**src/rtl/updown_counter_sat_if.sv**
```systemverilog
// Control and status bundle for updown_counter_sat: clear/load/step requests in,
// registered count plus level flags and overflow/underflow events out.
interface updown_counter_sat_if #(
   parameter int CNT_W  = 8,
   parameter int STEP_W = 4
);
   logic              clr_i;
   logic              load_i;
   logic [CNT_W-1:0]  load_val_i;
   logic              inc_i;
   logic              dec_i;
   logic [STEP_W-1:0] step_i;
   logic [CNT_W-1:0]  count_o;
   logic              full_o;
   logic              empty_o;
   logic              almost_full_o;
   logic              almost_empty_o;
   logic              ovf_o;
   logic              unf_o;
   logic              err_o;

   modport master (
      output clr_i, load_i, load_val_i, inc_i, dec_i, step_i,
      input  count_o, full_o, empty_o, almost_full_o, almost_empty_o, ovf_o, unf_o, err_o
   );

   modport slave (
      input  clr_i, load_i, load_val_i, inc_i, dec_i, step_i,
      output count_o, full_o, empty_o, almost_full_o, almost_empty_o, ovf_o, unf_o, err_o
   );
endinterface

```
**src/rtl/updown_counter_sat.sv**
```systemverilog
// Up/down occupancy counter with variable step, clamp-on-load and per-direction saturate/wrap.
// Optional sticky error flag built only when UPDOWN_CNT_STICKY_ERR_EN is defined.
module updown_counter_sat #(
   parameter int CNT_W    = 8,
   parameter int STEP_W   = 4,
   parameter int MIN_VAL  = 0,
   parameter int MAX_VAL  = 255,
   parameter int RST_VAL  = 0,
   parameter int SAT_HIGH = 1,
   parameter int SAT_LOW  = 1,
   parameter int AE_LVL   = 10,
   parameter int AF_LVL   = 250
) (
   input logic                 clk_i,
   input logic                 rst_ni,
   updown_counter_sat_if.slave bus
);
   // Two guard bits keep count +/- step exact, including negative results.
   localparam int W = CNT_W + 2;
   typedef logic signed [W-1:0] wide_t;

   localparam wide_t MIN_W   = wide_t'(MIN_VAL);
   localparam wide_t MAX_W   = wide_t'(MAX_VAL);
   localparam wide_t RANGE_W = wide_t'(MAX_VAL - MIN_VAL + 1);

   localparam logic [CNT_W-1:0] MIN_C = CNT_W'(MIN_VAL);
   localparam logic [CNT_W-1:0] MAX_C = CNT_W'(MAX_VAL);
   localparam logic [CNT_W-1:0] RST_C = CNT_W'(RST_VAL);
   localparam logic [CNT_W-1:0] AE_C  = CNT_W'(AE_LVL);
   localparam logic [CNT_W-1:0] AF_C  = CNT_W'(AF_LVL);

   logic [CNT_W-1:0] count, count_nxt;
   logic             ovf, ovf_nxt;
   logic             unf, unf_nxt;
   wide_t            cur, stp, up, dn;
   logic             step_nz;

   assign cur     = wide_t'({2'b00, count});
   assign stp     = wide_t'(bus.step_i);
   assign up      = cur + stp;
   assign dn      = cur - stp;
   assign step_nz = (bus.step_i != '0);

   always_comb begin
      count_nxt = count;
      ovf_nxt   = 1'b0;
      unf_nxt   = 1'b0;
      if (bus.clr_i) begin
         count_nxt = RST_C;
      end else if (bus.load_i) begin
         if (bus.load_val_i > MAX_C)
            count_nxt = MAX_C;
         else if (bus.load_val_i < MIN_C)
            count_nxt = MIN_C;
         else
            count_nxt = bus.load_val_i;
      end else if (bus.inc_i && !bus.dec_i && step_nz) begin
         if (up > MAX_W) begin
            ovf_nxt   = 1'b1;
            count_nxt = (SAT_HIGH != 0) ? MAX_C : CNT_W'(up - RANGE_W);
         end else begin
            count_nxt = CNT_W'(up);
         end
      end else if (bus.dec_i && !bus.inc_i && step_nz) begin
         if (dn < MIN_W) begin
            unf_nxt   = 1'b1;
            count_nxt = (SAT_LOW != 0) ? MIN_C : CNT_W'(dn + RANGE_W);
         end else begin
            count_nxt = CNT_W'(dn);
         end
      end
   end

   always_ff @(posedge clk_i or negedge rst_ni) begin
      if (!rst_ni) begin
         count <= RST_C;
         ovf   <= 1'b0;
         unf   <= 1'b0;
      end else begin
         count <= count_nxt;
         ovf   <= ovf_nxt;
         unf   <= unf_nxt;
      end
   end

`ifdef UPDOWN_CNT_STICKY_ERR_EN
   logic err;

   // Set alongside the event pulse so err_o rises in the same cycle as ovf_o/unf_o.
   always_ff @(posedge clk_i or negedge rst_ni) begin
      if (!rst_ni)
         err <= 1'b0;
      else if (bus.clr_i)
         err <= 1'b0;
      else if (ovf_nxt || unf_nxt)
         err <= 1'b1;
   end

   assign bus.err_o = err;
`else
   assign bus.err_o = 1'b0;
`endif

   assign bus.count_o        = count;
   assign bus.ovf_o          = ovf;
   assign bus.unf_o          = unf;
   assign bus.full_o         = (count == MAX_C);
   assign bus.empty_o        = (count == MIN_C);
   assign bus.almost_full_o  = (count >= AF_C);
   assign bus.almost_empty_o = (count <= AE_C);
endmodule

```
**src/flat_wrapper.sv**
```systemverilog
// flat-port wrapper written by rule: the top's interface ports become plain ports
module updown_counter_sat_flat 
#(
   parameter int CNT_W    = 8,
   parameter int STEP_W   = 4,
   parameter int MIN_VAL  = 0,
   parameter int MAX_VAL  = 255,
   parameter int RST_VAL  = 0,
   parameter int SAT_HIGH = 1,
   parameter int SAT_LOW  = 1,
   parameter int AE_LVL   = 10,
   parameter int AF_LVL   = 250
)
  (clk_i, rst_ni, bus_clr_i, bus_load_i, bus_load_val_i, bus_inc_i, bus_dec_i, bus_step_i, bus_count_o, bus_full_o, bus_empty_o, bus_almost_full_o, bus_almost_empty_o, bus_ovf_o, bus_unf_o, bus_err_o);
  updown_counter_sat_if #(.CNT_W(CNT_W), .STEP_W(STEP_W)) bus_i ();
  input logic clk_i;
  input logic rst_ni;
  input wire logic [$bits(bus_i.clr_i)-1:0] bus_clr_i;
  input wire logic [$bits(bus_i.load_i)-1:0] bus_load_i;
  input wire logic [$bits(bus_i.load_val_i)-1:0] bus_load_val_i;
  input wire logic [$bits(bus_i.inc_i)-1:0] bus_inc_i;
  input wire logic [$bits(bus_i.dec_i)-1:0] bus_dec_i;
  input wire logic [$bits(bus_i.step_i)-1:0] bus_step_i;
  output wire logic [$bits(bus_i.count_o)-1:0] bus_count_o;
  output wire logic [$bits(bus_i.full_o)-1:0] bus_full_o;
  output wire logic [$bits(bus_i.empty_o)-1:0] bus_empty_o;
  output wire logic [$bits(bus_i.almost_full_o)-1:0] bus_almost_full_o;
  output wire logic [$bits(bus_i.almost_empty_o)-1:0] bus_almost_empty_o;
  output wire logic [$bits(bus_i.ovf_o)-1:0] bus_ovf_o;
  output wire logic [$bits(bus_i.unf_o)-1:0] bus_unf_o;
  output wire logic [$bits(bus_i.err_o)-1:0] bus_err_o;
  assign bus_i.clr_i = bus_clr_i;
  assign bus_i.load_i = bus_load_i;
  assign bus_i.load_val_i = bus_load_val_i;
  assign bus_i.inc_i = bus_inc_i;
  assign bus_i.dec_i = bus_dec_i;
  assign bus_i.step_i = bus_step_i;
  assign bus_count_o = bus_i.count_o;
  assign bus_full_o = bus_i.full_o;
  assign bus_empty_o = bus_i.empty_o;
  assign bus_almost_full_o = bus_i.almost_full_o;
  assign bus_almost_empty_o = bus_i.almost_empty_o;
  assign bus_ovf_o = bus_i.ovf_o;
  assign bus_unf_o = bus_i.unf_o;
  assign bus_err_o = bus_i.err_o;
  updown_counter_sat #(.CNT_W(CNT_W), .STEP_W(STEP_W), .MIN_VAL(MIN_VAL), .MAX_VAL(MAX_VAL), .RST_VAL(RST_VAL), .SAT_HIGH(SAT_HIGH), .SAT_LOW(SAT_LOW), .AE_LVL(AE_LVL), .AF_LVL(AF_LVL)) u_core (.clk_i(clk_i), .rst_ni(rst_ni), .bus(bus_i));
endmodule
```
**config.mk**
```make
export PLATFORM = asap7
export DESIGN_NAME = updown_counter_sat_flat
export DESIGN_NICKNAME = d
export VERILOG_FILES = /design/src/rtl/updown_counter_sat_if.sv /design/src/rtl/updown_counter_sat.sv /design/src/flat_wrapper.sv
export SDC_FILE = /design/constraint.sdc
export NUM_CORES = 1
export LEC_CHECK = 0
export ABC_AREA = 1
export BUFFER_PORTS_ARGS = -buffer_cell BUFx4_ASAP7_75t_R
export CAP_MARGIN = 20
export CORE_UTILIZATION = 59
export CORNER = BC
export CTS_BUF_LIST = BUFx4_ASAP7_75t_R BUFx8_ASAP7_75t_R BUFx16f_ASAP7_75t_R
export CTS_CLUSTER_DIAMETER = 15
export DETAILED_ROUTE_END_ITERATION = 8
export PLACE_DENSITY = 0.95
export SYNTH_ARGS = -nofsm -noshare
export SYNTH_HDL_FRONTEND = slang
export SYNTH_SLANG_ARGS = --single-unit
```
**constraint.sdc**
```tcl
# times in ps, capacitances in fF
create_clock -name clk_i -period 370 [get_ports clk_i]
set_input_delay 0 -clock clk_i [delete_from_list [all_inputs] [get_ports clk_i]]
set_output_delay 0 -clock clk_i [all_outputs]
set_load 0.5 [all_outputs]
```
==> key figures, run 1 <==
Run status
  – Status: finished, final reports clean

Final layout
  – Non-Filler Instances: 262
  – Most frequent cells in the layout: 34 x BUFx4, 31 x INVx1, 25 x OAI21x1, 22 x NAND2x1, 16 x NOR2x1
  – Synthesis-to-finish area growth: 30.1%
  – Layout net count: 244
  – Number of diodes: 0
  – Commonest non-fill, non-tap cell in the layout: BUFx4
  – Ratio of cells with drive above 1 in the final layout: 34.7%
  – Filler cells: 143

Floorplan
  – IO Count: 33
  – Chip Width: 7.61 µm
  – Core area: 30.0 µm²
  – Die area: 57.9 µm²
  – Height of the die: 7.61 µm
  – Initial Util: 61.7%
  – Rows: 20

Logic synthesis
  – Compound-Gate Fraction of Synth Area: 30.4%
  – Synth Register Bits: 10
  – Adder-Cell Fraction of Synth Area: 4.01%
  – Largest family of logic cells by synthesized area: compound AO/OA/AOI/OAI gates
  – Mean Syn Cell Area: 0.108 µm²
  – Synth unique cells: 32
  – Synth top area share: 20.4%
  – Sequential area share after synthesis: 20.4%
  – Top post-synthesis cells by area: DFFASRHQNx1 20%, OAI21x1 16%, NAND2x1 10%
  – Simple-Gate Fraction of Synth Area: 28.7%
  – Xor/xnor share of the synthesized area: 3.46%
  – Cells after Synth: 171
  – Largest area contributor in the netlist: DFFASRHQNx1
  – Mapped Area: 18.5 µm²
  – Synth warn: 1

CTS
  – Clk root buf: BUFx4
  – Clock sinks: 10
  – Clk Latency, worst-skew pair: 36 ps
  – TritonCTS Buffers: 3
  – CTS tree: done
  – Worst-path clk slew: 12 ps
  – Post-cts repair resize count: 0
  – H-tree Lvls: 1
  – Max clock buf depth: 2

Power
  – LEAKAGE: 13.2 nW
  – Final Total Pwr: 204 µW
  – Worst vdd ir: 4.75 mV
  – Clk network pwr share: 22.9%
  – Pint: 117 µW
  – Sw Pwr: 86.1 µW
  – PwrDens: 8440 nW/µm²
  – Seq pwr share: 21.0%
  – Power share of the combinational group: 56.1%
  – Switching Share: 42.3%

Hold path
  – HP Class: in -> reg
  – Min-delay src: bus_clr_i

Critical path
  – Crit-path cells: AND2x2 -> FAx1 -> INVx1 -> MAJx2 -> OAI21x1 -> XOR2x2 -> NOR2x1 -> NOR2x1 -> OAI21x1
  – FF-to-FF path depth: 9
  – CP Capture Point: u_core.bus.count_o[4]
  – Max incr delay on CP: 56 ps
  – Slowest CP cell: DFFASRHQNx1
  – Arrival time worst endpoint: 262 ps
  – FF-to-FF End: u_core.bus.count_o[4]
  – Reg2Reg Setup Slack: 131 ps
  – Worst-path fanout max: 8
  – Setup CP Type: reg -> reg
  – Reg2Reg Launch Point: u_core.bus.count_o[0]
  – CP endpoint kind: flip-flop
  – Worst Path Required: 392 ps
  – Critical Path Source: u_core.bus.count_o[0]
  – Worst setup SP type: flip-flop

Timing
  – Period utilization: 64.7%
  – Setup Skew: 1.45 ps
  – Max-slew violation count: 0
  – Worst Slack Setup Final: 131 ps
  – RSZ-0062 raised after global routing: no
  – Worst rel slew slack: 81.6%
  – Max Clk Rate: 4180 MHz
  – Setup_tns: 0 ps
  – Min Tclk post-route: 239 ps
  – Final hold viol count: 0
  – Worst Max-Slew Pin Slew: 59.0 ps
  – Final setup viols: 0

Global route
  – Number of global-route vias before repair: 1,526
  – Global-route wire length before repair: 677 µm
  – Pin count of the biggest net entering global routing: 14
  – GRT Resource Usage Total: 8.78%
  – Overflow after GRT: 0

Drt
  – DRC: 0
  – Drt pass-1 iters: 3
  – Avg WL per Cell: 1.50 µm
  – ANT nets after route: 0
  – Initial drt markers: 14
  – Via count: 1,561
  – Vias per cell: 5.96
  – Routed WL: 394 µm

Placed design
  – Pre-CTS WS: 133 ps
  – DP HPWL: 327 µm
  – IO Port Bufs: 31
  – Placed Cells: 244
  – GPL Wtd Cong: 0.492

Run
  – Max Cap Viol: 0
[worst max-delay path: cells and delay by family (launching register included)]
kind	cells	cell delay [ps]
XOR/XNOR	1	32
adder cells (fa/ha/maj)	2	45
AND/OR/NAND/NOR	3	44
flip-flops	1	56
AO/OA/AOI/OAI	2	38
buffers and inverters	1	10
[what timing repair did]
item	CTS	global route
hold endpoints to repair	20	0
hold buffers	14	0
setup buffers	0	0
[cells by family (layout without fill, tap and decap cells)]
group | after synthesis | after routing
xor+xnor | 4 | 4
fa+ha+maj | 4 | 4
simple gates | 58 | 58
flops | 10 | 10
other cells | 2 | 11
compound gates | 50 | 50
buf+inv | 43 | 85
[power by group through the flow]
stage	combinational, mW	sequential [mW]	clock [mW]
5_1_grt	0.119	0.0432	0.0484
3_5_place_dp	0.111	0.0432	0
4_1_cts	0.114	0.0426	0.0470
2_1_floorplan	0.0923	0.0384	0
3_3_place_gp	0.109	0.0429	0
6_report	0.114	0.0427	0.0466
[flip-flops by register name, summed over array words and instances, names as in the netlist]
signal              cells
u_core.bus.count_o      8
u_core.bus.ovf_o        1
u_core.bus.unf_o        1
[routing by layer]
layer  track usage, %  wire [µm]  vias to the layer above
M1                  -          -                      624
M2               18.8        135                      823
M3               19.5        209                      101
M4               2.14         37                       13
M5               1.97         11                        0
M6                  0          0                        0
M7                  0          0                        -
[stage by stage]
step	instance area, µm²	hold slack [ps]	util [%]
finish	24.1	1.19	80.3
global route	24.1	1.74	80.3
CTS	24.1	1.08	80.3
detailed placement	22.6	9.63	75.3
global placement	22.6	9.40	75.3
floorplan	18.9	-16.9	-
[cell type report]
type / count / area (µm²) / area share (%)
multi-input cells: 116 / 12.3 / 51.2
repair buffers: 45 / 4.18 / 17.3
flip-flops and latches: 10 / 3.79 / 15.7
inverters: 36 / 1.68 / 6.95
well taps: 40 / 1.17 / 4.83
clock buffers: 4 / 0.481 / 1.99
tie cells: 11 / 0.481 / 1.99
[how the worst min path moves through the flow]
| stage | endpoint | slack [ps] | depth (start not counted) |
|---|---|---|---|
| floorplan | u_core.bus.count_o[0] | -17 | 0 |
| global placement | u_core.bus.ovf_o | 9 | 1 |
| detailed placement | u_core.bus.unf_o | 10 | 1 |
| CTS | u_core.bus.ovf_o | 1 | 4 |
| global route | u_core.bus.ovf_o | 2 | 4 |
| finish | u_core.bus.ovf_o | 1 | 4 |
[cell usage after synthesis, drive strengths merged]
master	n
XNOR2	2
INV	36
NOR2	17
FA	3
MAJ	1
TIELO	1
AOI21	11
OR4	2
NAND2	23
XOR2	2
AND3	2
OA211	3
TIEHI	1
AND4	1
AO21	8
DFFASRHQN	10
OR3	1
AND5	2
AND2	8
OAI21	25
BUF	7
OA21	1
OR2	2
AOI22	2
Note: power is estimated with default switching activity, not from simulation.
==> run 2: changes to the inputs <==
Settings changed: CORE_UTILIZATION 59 to 50, PLACE_DENSITY 0.95 to 0.87.
Clock period 370 ps to 190 ps, I/O delays scaled along.
==> run 2 against run 1 <==
  * The flow now finishes with violations (negative setup slack)
  * Worst setup slack got worse by 150 ps
  * Sequential share of layout area shrank 1.8 points
  * Sequential power up 75%
  * Critical endpoint is now u_core.bus.count_o[6]
  * Largest cell class unchanged
==> key figures, run 2 (synthesis gave the netlist of run 1 again) <==
Timing
  – Worst Max-Slew Pin Slew: 60.6 ps (+1.66 ps)
  – Setup Skew: 1.14 ps (-0.310 ps)
  – Max-slew violation count: 0 (unchanged)
  – Final setup viols: 9 (+9)
  – RSZ-0062 raised after global routing: yes
  – Period utilization: 111% (+46 points)
  – Max Clk Rate: 4760 MHz (+14%)
  – Final hold viol count: 0 (unchanged)
  – Worst Slack Setup Final: -20.0 ps (-151 ps)
  – Worst rel slew slack: 81.1% (-0.52 points)
  – Setup_tns: -150 ps (-150 ps)
  – Min Tclk post-route: 210 ps (-29.5 ps)

Final layout
  – Number of diodes: 0 (unchanged)
  – Ratio of cells with drive above 1 in the final layout: 44.4% (+9.8 points)
  – Filler cells: 187 (+31%)
  – Layout net count: 274 (+12%)
  – Most frequent cells in the layout: 34 x BUFx4, 29 x INVx1, 25 x OAI21x1, 25 x BUFx3, 21 x NAND2x1
  – Commonest non-fill, non-tap cell in the layout: BUFx4
  – Non-Filler Instances: 296 (+13%)
  – Max reg flops: 8 (unchanged)
  – Synthesis-to-finish area growth: 47.1%

Floorplan
  – Die area: 65.4 µm² (+13%)
  – Core area: 35.9 µm² (+20%)
  – Chip Width: 8.09 µm (+6.4%)
  – Initial Util: 51.6% (-10 points)
  – Height of the die: 8.09 µm (+6.4%)
  – IO Count: 33 (unchanged)
  – Rows: 22 (+10%)

Placed design
  – IO Port Bufs: 31 (unchanged)
  – GPL Wtd Cong: 0.484 (-1.5%)
  – Placed Cells: 270 (+11%)
  – DP HPWL: 332 µm (+1.4%)

Power
  – Worst vdd ir: 4.98 mV (+4.8%)
  – Clk network pwr share: 20.8% (-2.1 points)
  – Seq pwr share: 16.6% (-4.4 points)
  – Switching Share: 40.7% (-1.6 points)
  – Pint: 267 µW (+130%)
  – LEAKAGE: 16.2 nW (+22%)
  – Sw Pwr: 183 µW (+110%)
  – Final Total Pwr: 450 µW (+120%)
  – PwrDens: 16,500 nW/µm² (+95%)
  – Power share of the combinational group: 62.6% (+6.5 points)

Drt
  – Routed WL: 437 µm (+11%)
  – ANT nets after route: 0 (unchanged)
  – Initial drt markers: 8 (-6)
  – Avg WL per Cell: 1.48 µm (-1.8%)
  – Via count: 1,701 (+9.0%)
  – Vias per cell: 5.75 (-3.5%)
  – Drt pass-1 iters: 2 (-1)
  – DRC: 0 (unchanged)

Critical path
  – FF-to-FF path depth: 9 (unchanged)
  – Worst Path Required: 213 ps (-179 ps)
  – Setup CP Type: reg -> reg
  – Arrival time worst endpoint: 233 ps (-29 ps)
  – Worst-path fanout max: 6 (-2)
  – CP endpoint kind: flip-flop
  – Worst setup SP type: flip-flop

CTS
  – H-tree Lvls: 1 (unchanged)
  – CTS tree: done
  – TritonCTS Buffers: 3 (unchanged)
  – Worst-path clk slew: 12 ps (about the same)
  – Max clock buf depth: 2 (unchanged)
  – Clock sinks: 10 (unchanged)
  – Clk root buf: BUFx4
  – Clk Latency, worst-skew pair: 36 ps (about the same)

Global route
  – Global-route wire length before repair: 717 µm (+5.9%)
  – Pin count of the biggest net entering global routing: 14 (unchanged)
  – Number of global-route vias before repair: 1,664 (+9.0%)
  – GRT Resource Usage Total: 8.40% (-0.38 points)
  – Overflow after GRT: 0 (unchanged)

Run status
  – Status: finished with violations
  – Failing checks: negative setup slack

Run
  – Max Cap Viol: 0 (unchanged)

Hold path
  – HP Class: in -> async
[run 2: per-layer routing]
metal	routed length, µm	GRT usage (%)
M2	150	17.8
M3	231	18.1
M4	40	2.12
M5	15	2.62
M6	0	0
M7	0	0
[run 2: power by group through the flow]
stage | Clock, mW | Combinational (mW) | Sequential, mW
floorplan | 0 | 0.179 | 0.0748
global placement | 0 | 0.255 | 0.0750
detailed placement | 0 | 0.258 | 0.0753
CTS | 0.0928 | 0.272 | 0.0741
global route | 0.0963 | 0.292 | 0.0753
finish | 0.0936 | 0.281 | 0.0748
[run 2: path summary, 6_finish.rpt]
| kind | start | end | slack (ps) |
|---|---|---|---|
| max | u_core.bus.count_o[0] | u_core.bus.count_o[6] | -20 |
| min | rst_ni | u_core.bus.count_o[4] | 2 |
| max reg2reg | u_core.bus.count_o[0] | u_core.bus.count_o[6] | -20 |
| min reg2reg | u_core.bus.count_o[7] | u_core.bus.count_o[7] | 69 |
| max in group asynchronous | rst_ni | u_core.bus.count_o[5] | 177 |
| min in group clk_i | bus_inc_i | u_core.bus.unf_o | 2 |
[run 2: through the flow]
| stage | util (%) | setup WS, ps | cell area (µm²) | hold slack [ps] |
|---|---|---|---|---|
| 2_1_floorplan | - | -33.5 | 18.9 | -16.9 |
| 3_3_place_gp | 69.2 | -15.0 | 24.8 | 9.69 |
| 3_5_place_dp | 69.2 | -19.0 | 24.8 | 9.38 |
| 4_1_cts | 74.8 | -18.7 | 26.9 | 1.28 |
| 5_1_grt | 75.9 | -26.8 | 27.3 | 2.08 |
| 6_report | 75.9 | -20.0 | 27.3 | 1.69 |
[run 2: timing repair]
action | 4_1_cts | 5_1_grt
setup buffers | 4 | 2
gates resized for setup | 1 | 5
hold buffers | 16 | 0
pin swaps | 6 | 3
hold endpoints to repair | 20 | 0
setup endpoints to repair | 10 | 11
[run 2: layout make-up]
| cell class | count | area (µm²) | share of cell area [%] |
|---|---|---|---|
| multi-input cells | 116 | 12.6 | 46.1 |
| inverters | 36 | 1.71 | 6.25 |
| repair buffers | 75 | 6.95 | 25.5 |
| clock buffers | 4 | 0.481 | 1.76 |
| tie cells | 11 | 0.481 | 1.76 |
| flip-flops and latches | 10 | 3.79 | 13.9 |
| well taps | 44 | 1.28 | 4.70 |
[run 2: critical path: stages, from the launching register on]
cell and delay [ps]:
DFFASRHQNx1 47, AND2x2 21, FAx1 20, INVx1 9
MAJx2 20, OAI21x1 20, OAI21x1 24, AOI21x1 17
OAI21x1 9, NAND2x1 9
==> run 3: changes to the inputs <==
==> constraint.sdc (replaced) <==
# times in ps, capacitances in fF
create_clock -name clk_i -period 190 [get_ports clk_i]
set_input_delay 9.5 -clock clk_i [delete_from_list [all_inputs] [get_ports clk_i]]
set_output_delay 9.5 -clock clk_i [all_outputs]
set_load 0.5 [all_outputs]
==> run 3 against run 2 <==
  * The flow still finishes with violations (negative setup slack)
  * Power shrank 2.4%
  * Global-route usage about the same
  * Sequential power down 0.9%
  * First-iteration DRC count grew 88%
  * Final cell count decreased by 0.34%
  * Critical path type unchanged
  * Largest power group unchanged
==> key figures, run 3 (synthesis gave the netlist of run 1 again) <==
Run status
  – Status: finished with violations
  – Failing checks: negative setup slack

Placed design
  – Placed cell areas: 25.5 µm² (+2.5%)
  – IO Port Bufs: 31 (unchanged)
  – Placed Cells: 277 (+2.6%)
  – DP HPWL: 333 µm (+0.51%)
  – GPL Wtd Cong: 0.482 (-0.45%)

Final layout
  – Design area: 27.8 µm² (+1.8%)
  – Most frequent cells in the layout: 37 x BUFx3, 32 x BUFx4, 28 x INVx1, 25 x OAI21x1, 21 x NAND2x1
  – Layout net count: 274 (unchanged)
  – Number of diodes: 0 (unchanged)
  – Synthesis-to-finish area growth: 49.7%
  – Non-Filler Instances: 295 (-0.34%)
  – Max reg flops: 8 (unchanged)
  – Commonest non-fill, non-tap cell in the layout: BUFx3
  – Filler cells: 174 (-7.0%)
  – Ratio of cells with drive above 1 in the final layout: 45.4% (+0.97 points)

Global route
  – Number of global-route vias before repair: 1,629 (-2.1%)
  – GRT Resource Usage Total: 8.39% (about the same)
  – Pin count of the biggest net entering global routing: 13 (-1)
  – Global-route wire length before repair: 705 µm (-1.7%)
  – Overflow after GRT: 0 (unchanged)

Floorplan
  – Rows: 22 (unchanged)
  – Initial Util: 51.6% (unchanged)
  – IO Count: 33 (unchanged)
  – Chip Width: 8.09 µm (unchanged)
  – Height of the die: 8.09 µm (unchanged)
  – Core area: 35.9 µm² (unchanged)
  – Die area: 65.4 µm² (unchanged)

Critical path
  – FF-to-FF End: u_core.bus.count_o[2]
  – Max incr delay on CP: 43 ps (-4 ps)
  – Cell mode on critical path: OAI21x1
  – Setup CP Type: reg -> reg
  – Reg2Reg Setup Slack: -21 ps (about the same)
  – CP endpoint kind: flip-flop
  – FF-to-FF path depth: 9 (unchanged)
  – Worst setup SP type: flip-flop
  – Slowest CP cell: DFFASRHQNx1
  – Worst Path Required: 212 ps (about the same)
  – CP Capture Point: u_core.bus.count_o[2]
  – Arrival time worst endpoint: 233 ps (about the same)
  – Worst-path fanout max: 6 (unchanged)
  – Critical Path Source: u_core.bus.count_o[0]
  – Reg2Reg Launch Point: u_core.bus.count_o[0]
  – Crit-path cells: AND2x2 -> FAx1 -> INVx1 -> MAJx2 -> OAI21x1 -> OAI21x1 -> NOR2x1 -> NOR2x1 -> OAI21x1

Timing
  – Setup_tns: -139 ps (+10.9 ps)
  – Worst Slack Setup Final: -20.6 ps (-0.662 ps)
  – RSZ-0062 raised after global routing: yes
  – Setup Skew: 1.24 ps (+0.0951 ps)
  – Final setup viols: 10 (+1)
  – Final hold slack: 1.26 ps (-0.431 ps)
  – Max Clk Rate: 4750 MHz (-0.31%)
  – Final hold viol count: 0 (unchanged)
  – Worst rel slew slack: 82.9% (+1.9 points)
  – Max-slew violation count: 0 (unchanged)
  – Min Tclk post-route: 211 ps (+0.662 ps)
  – Period utilization: 111% (+0.35 points)
  – Worst Max-Slew Pin Slew: 54.6 ps (-6.04 ps)

CTS
  – Clk Latency, worst-skew pair: 35 ps (about the same)
  – Worst-path clk slew: 11 ps (about the same)
  – Clock sinks: 10 (unchanged)
  – Max clock buf depth: 2 (unchanged)
  – Clk root buf: BUFx4
  – TritonCTS Buffers: 3 (unchanged)
  – CTS tree: done
  – H-tree Lvls: 1 (unchanged)

Run
  – Max Cap Viol: 0 (unchanged)

Drt
  – Avg WL per Cell: 1.45 µm (-1.7%)
  – ANT nets after route: 0 (unchanged)
  – Routed WL: 428 µm (-2.1%)
  – Via count: 1,677 (-1.4%)
  – Initial drt markers: 15 (+7)
  – Vias per cell: 5.68 (-1.1%)
  – Drt pass-1 iters: 3 (+1)
  – DRC: 0 (unchanged)

Power
  – PwrDens: 15,800 nW/µm² (-4.1%)
  – LEAKAGE: 17.1 nW (+5.5%)
  – Worst vdd ir: 4.90 mV (-1.7%)

Hold path
  – HP Class: in -> reg
==> run 3: metal layers <==
metal / GRT usage [%] / wire, µm
M4: 2.06 / 44
M6: 0 / 0
M3: 18.9 / 230
M7: 0 / 0
M2: 17.5 / 142
M5: 1.77 / 10
==> run 3: layout make-up <==
cell class / instances / area [µm²] / share of cell area (%)
multi-input combinational: 116 / 12.8 / 46.2
timing repair buffer: 75 / 7.33 / 26.4
sequential: 10 / 3.79 / 13.7
inverter: 36 / 1.75 / 6.30
tap: 44 / 1.28 / 4.62
tie: 11 / 0.481 / 1.73
clock buffer: 3 / 0.306 / 1.10
==> run 3: report_power, final <==
group / internal, mW / total (mW) / leakage [nW] / switching [mW]
logic: 0.154 / 0.300 / 15.7 / 0.146
clock network: 0.0377 / 0.0651 / 0.228 / 0.0274
registers: 0.0655 / 0.0741 / 1.08 / 0.00863
==> run 3: repair_timing <==
| item | in CTS | in global routing |
|---|---|---|
| endpoints found under the hold margin | 10 | 0 |
| resized for setup | 5 | 12 |
| hold buffers | 2 | 0 |
| setup buffers | 8 | 6 |
| endpoints found under the setup margin | 12 | 12 |
| gates cloned | 0 | 0 |
| pin swaps | 9 | 17 |
==> run 3: worst min-delay path by stage <==
stage,startpoint,endpoint,cells past startpoint
floorplan,rst_ni,u_core.bus.count_o[0],0
finish,bus_clr_i,u_core.bus.ovf_o,3
CTS,bus_clr_i,u_core.bus.unf_o,3
global placement,rst_ni,u_core.bus.count_o[4],1
global route,bus_clr_i,u_core.bus.ovf_o,3
detailed placement,rst_ni,u_core.bus.count_o[4],1
==> run 3: critical path, delay by kind of cell (launching register included) <==
| kind | cells | cell delay (ps) |
|---|---|---|
| AOI/OAI and AO/OA | 3 | 56 |
| and+or+nand+nor | 3 | 47 |
| DFF | 1 | 43 |
| adders and majority gates | 2 | 39 |
| buffers and inverters | 1 | 9 |
==> run 3: through the flow <==
stage | util [%] | power [mW] | worst slack (ps)
final | 77.3 | 0.439 | -20.6
after global routing | 77.3 | 0.453 | -27.5
after CTS | 74.5 | 0.419 | -17.4
after detailed placement | 70.9 | 0.340 | -19.4
after global placement | 70.9 | 0.337 | -14.0
after floorplan | - | 0.254 | -33.5
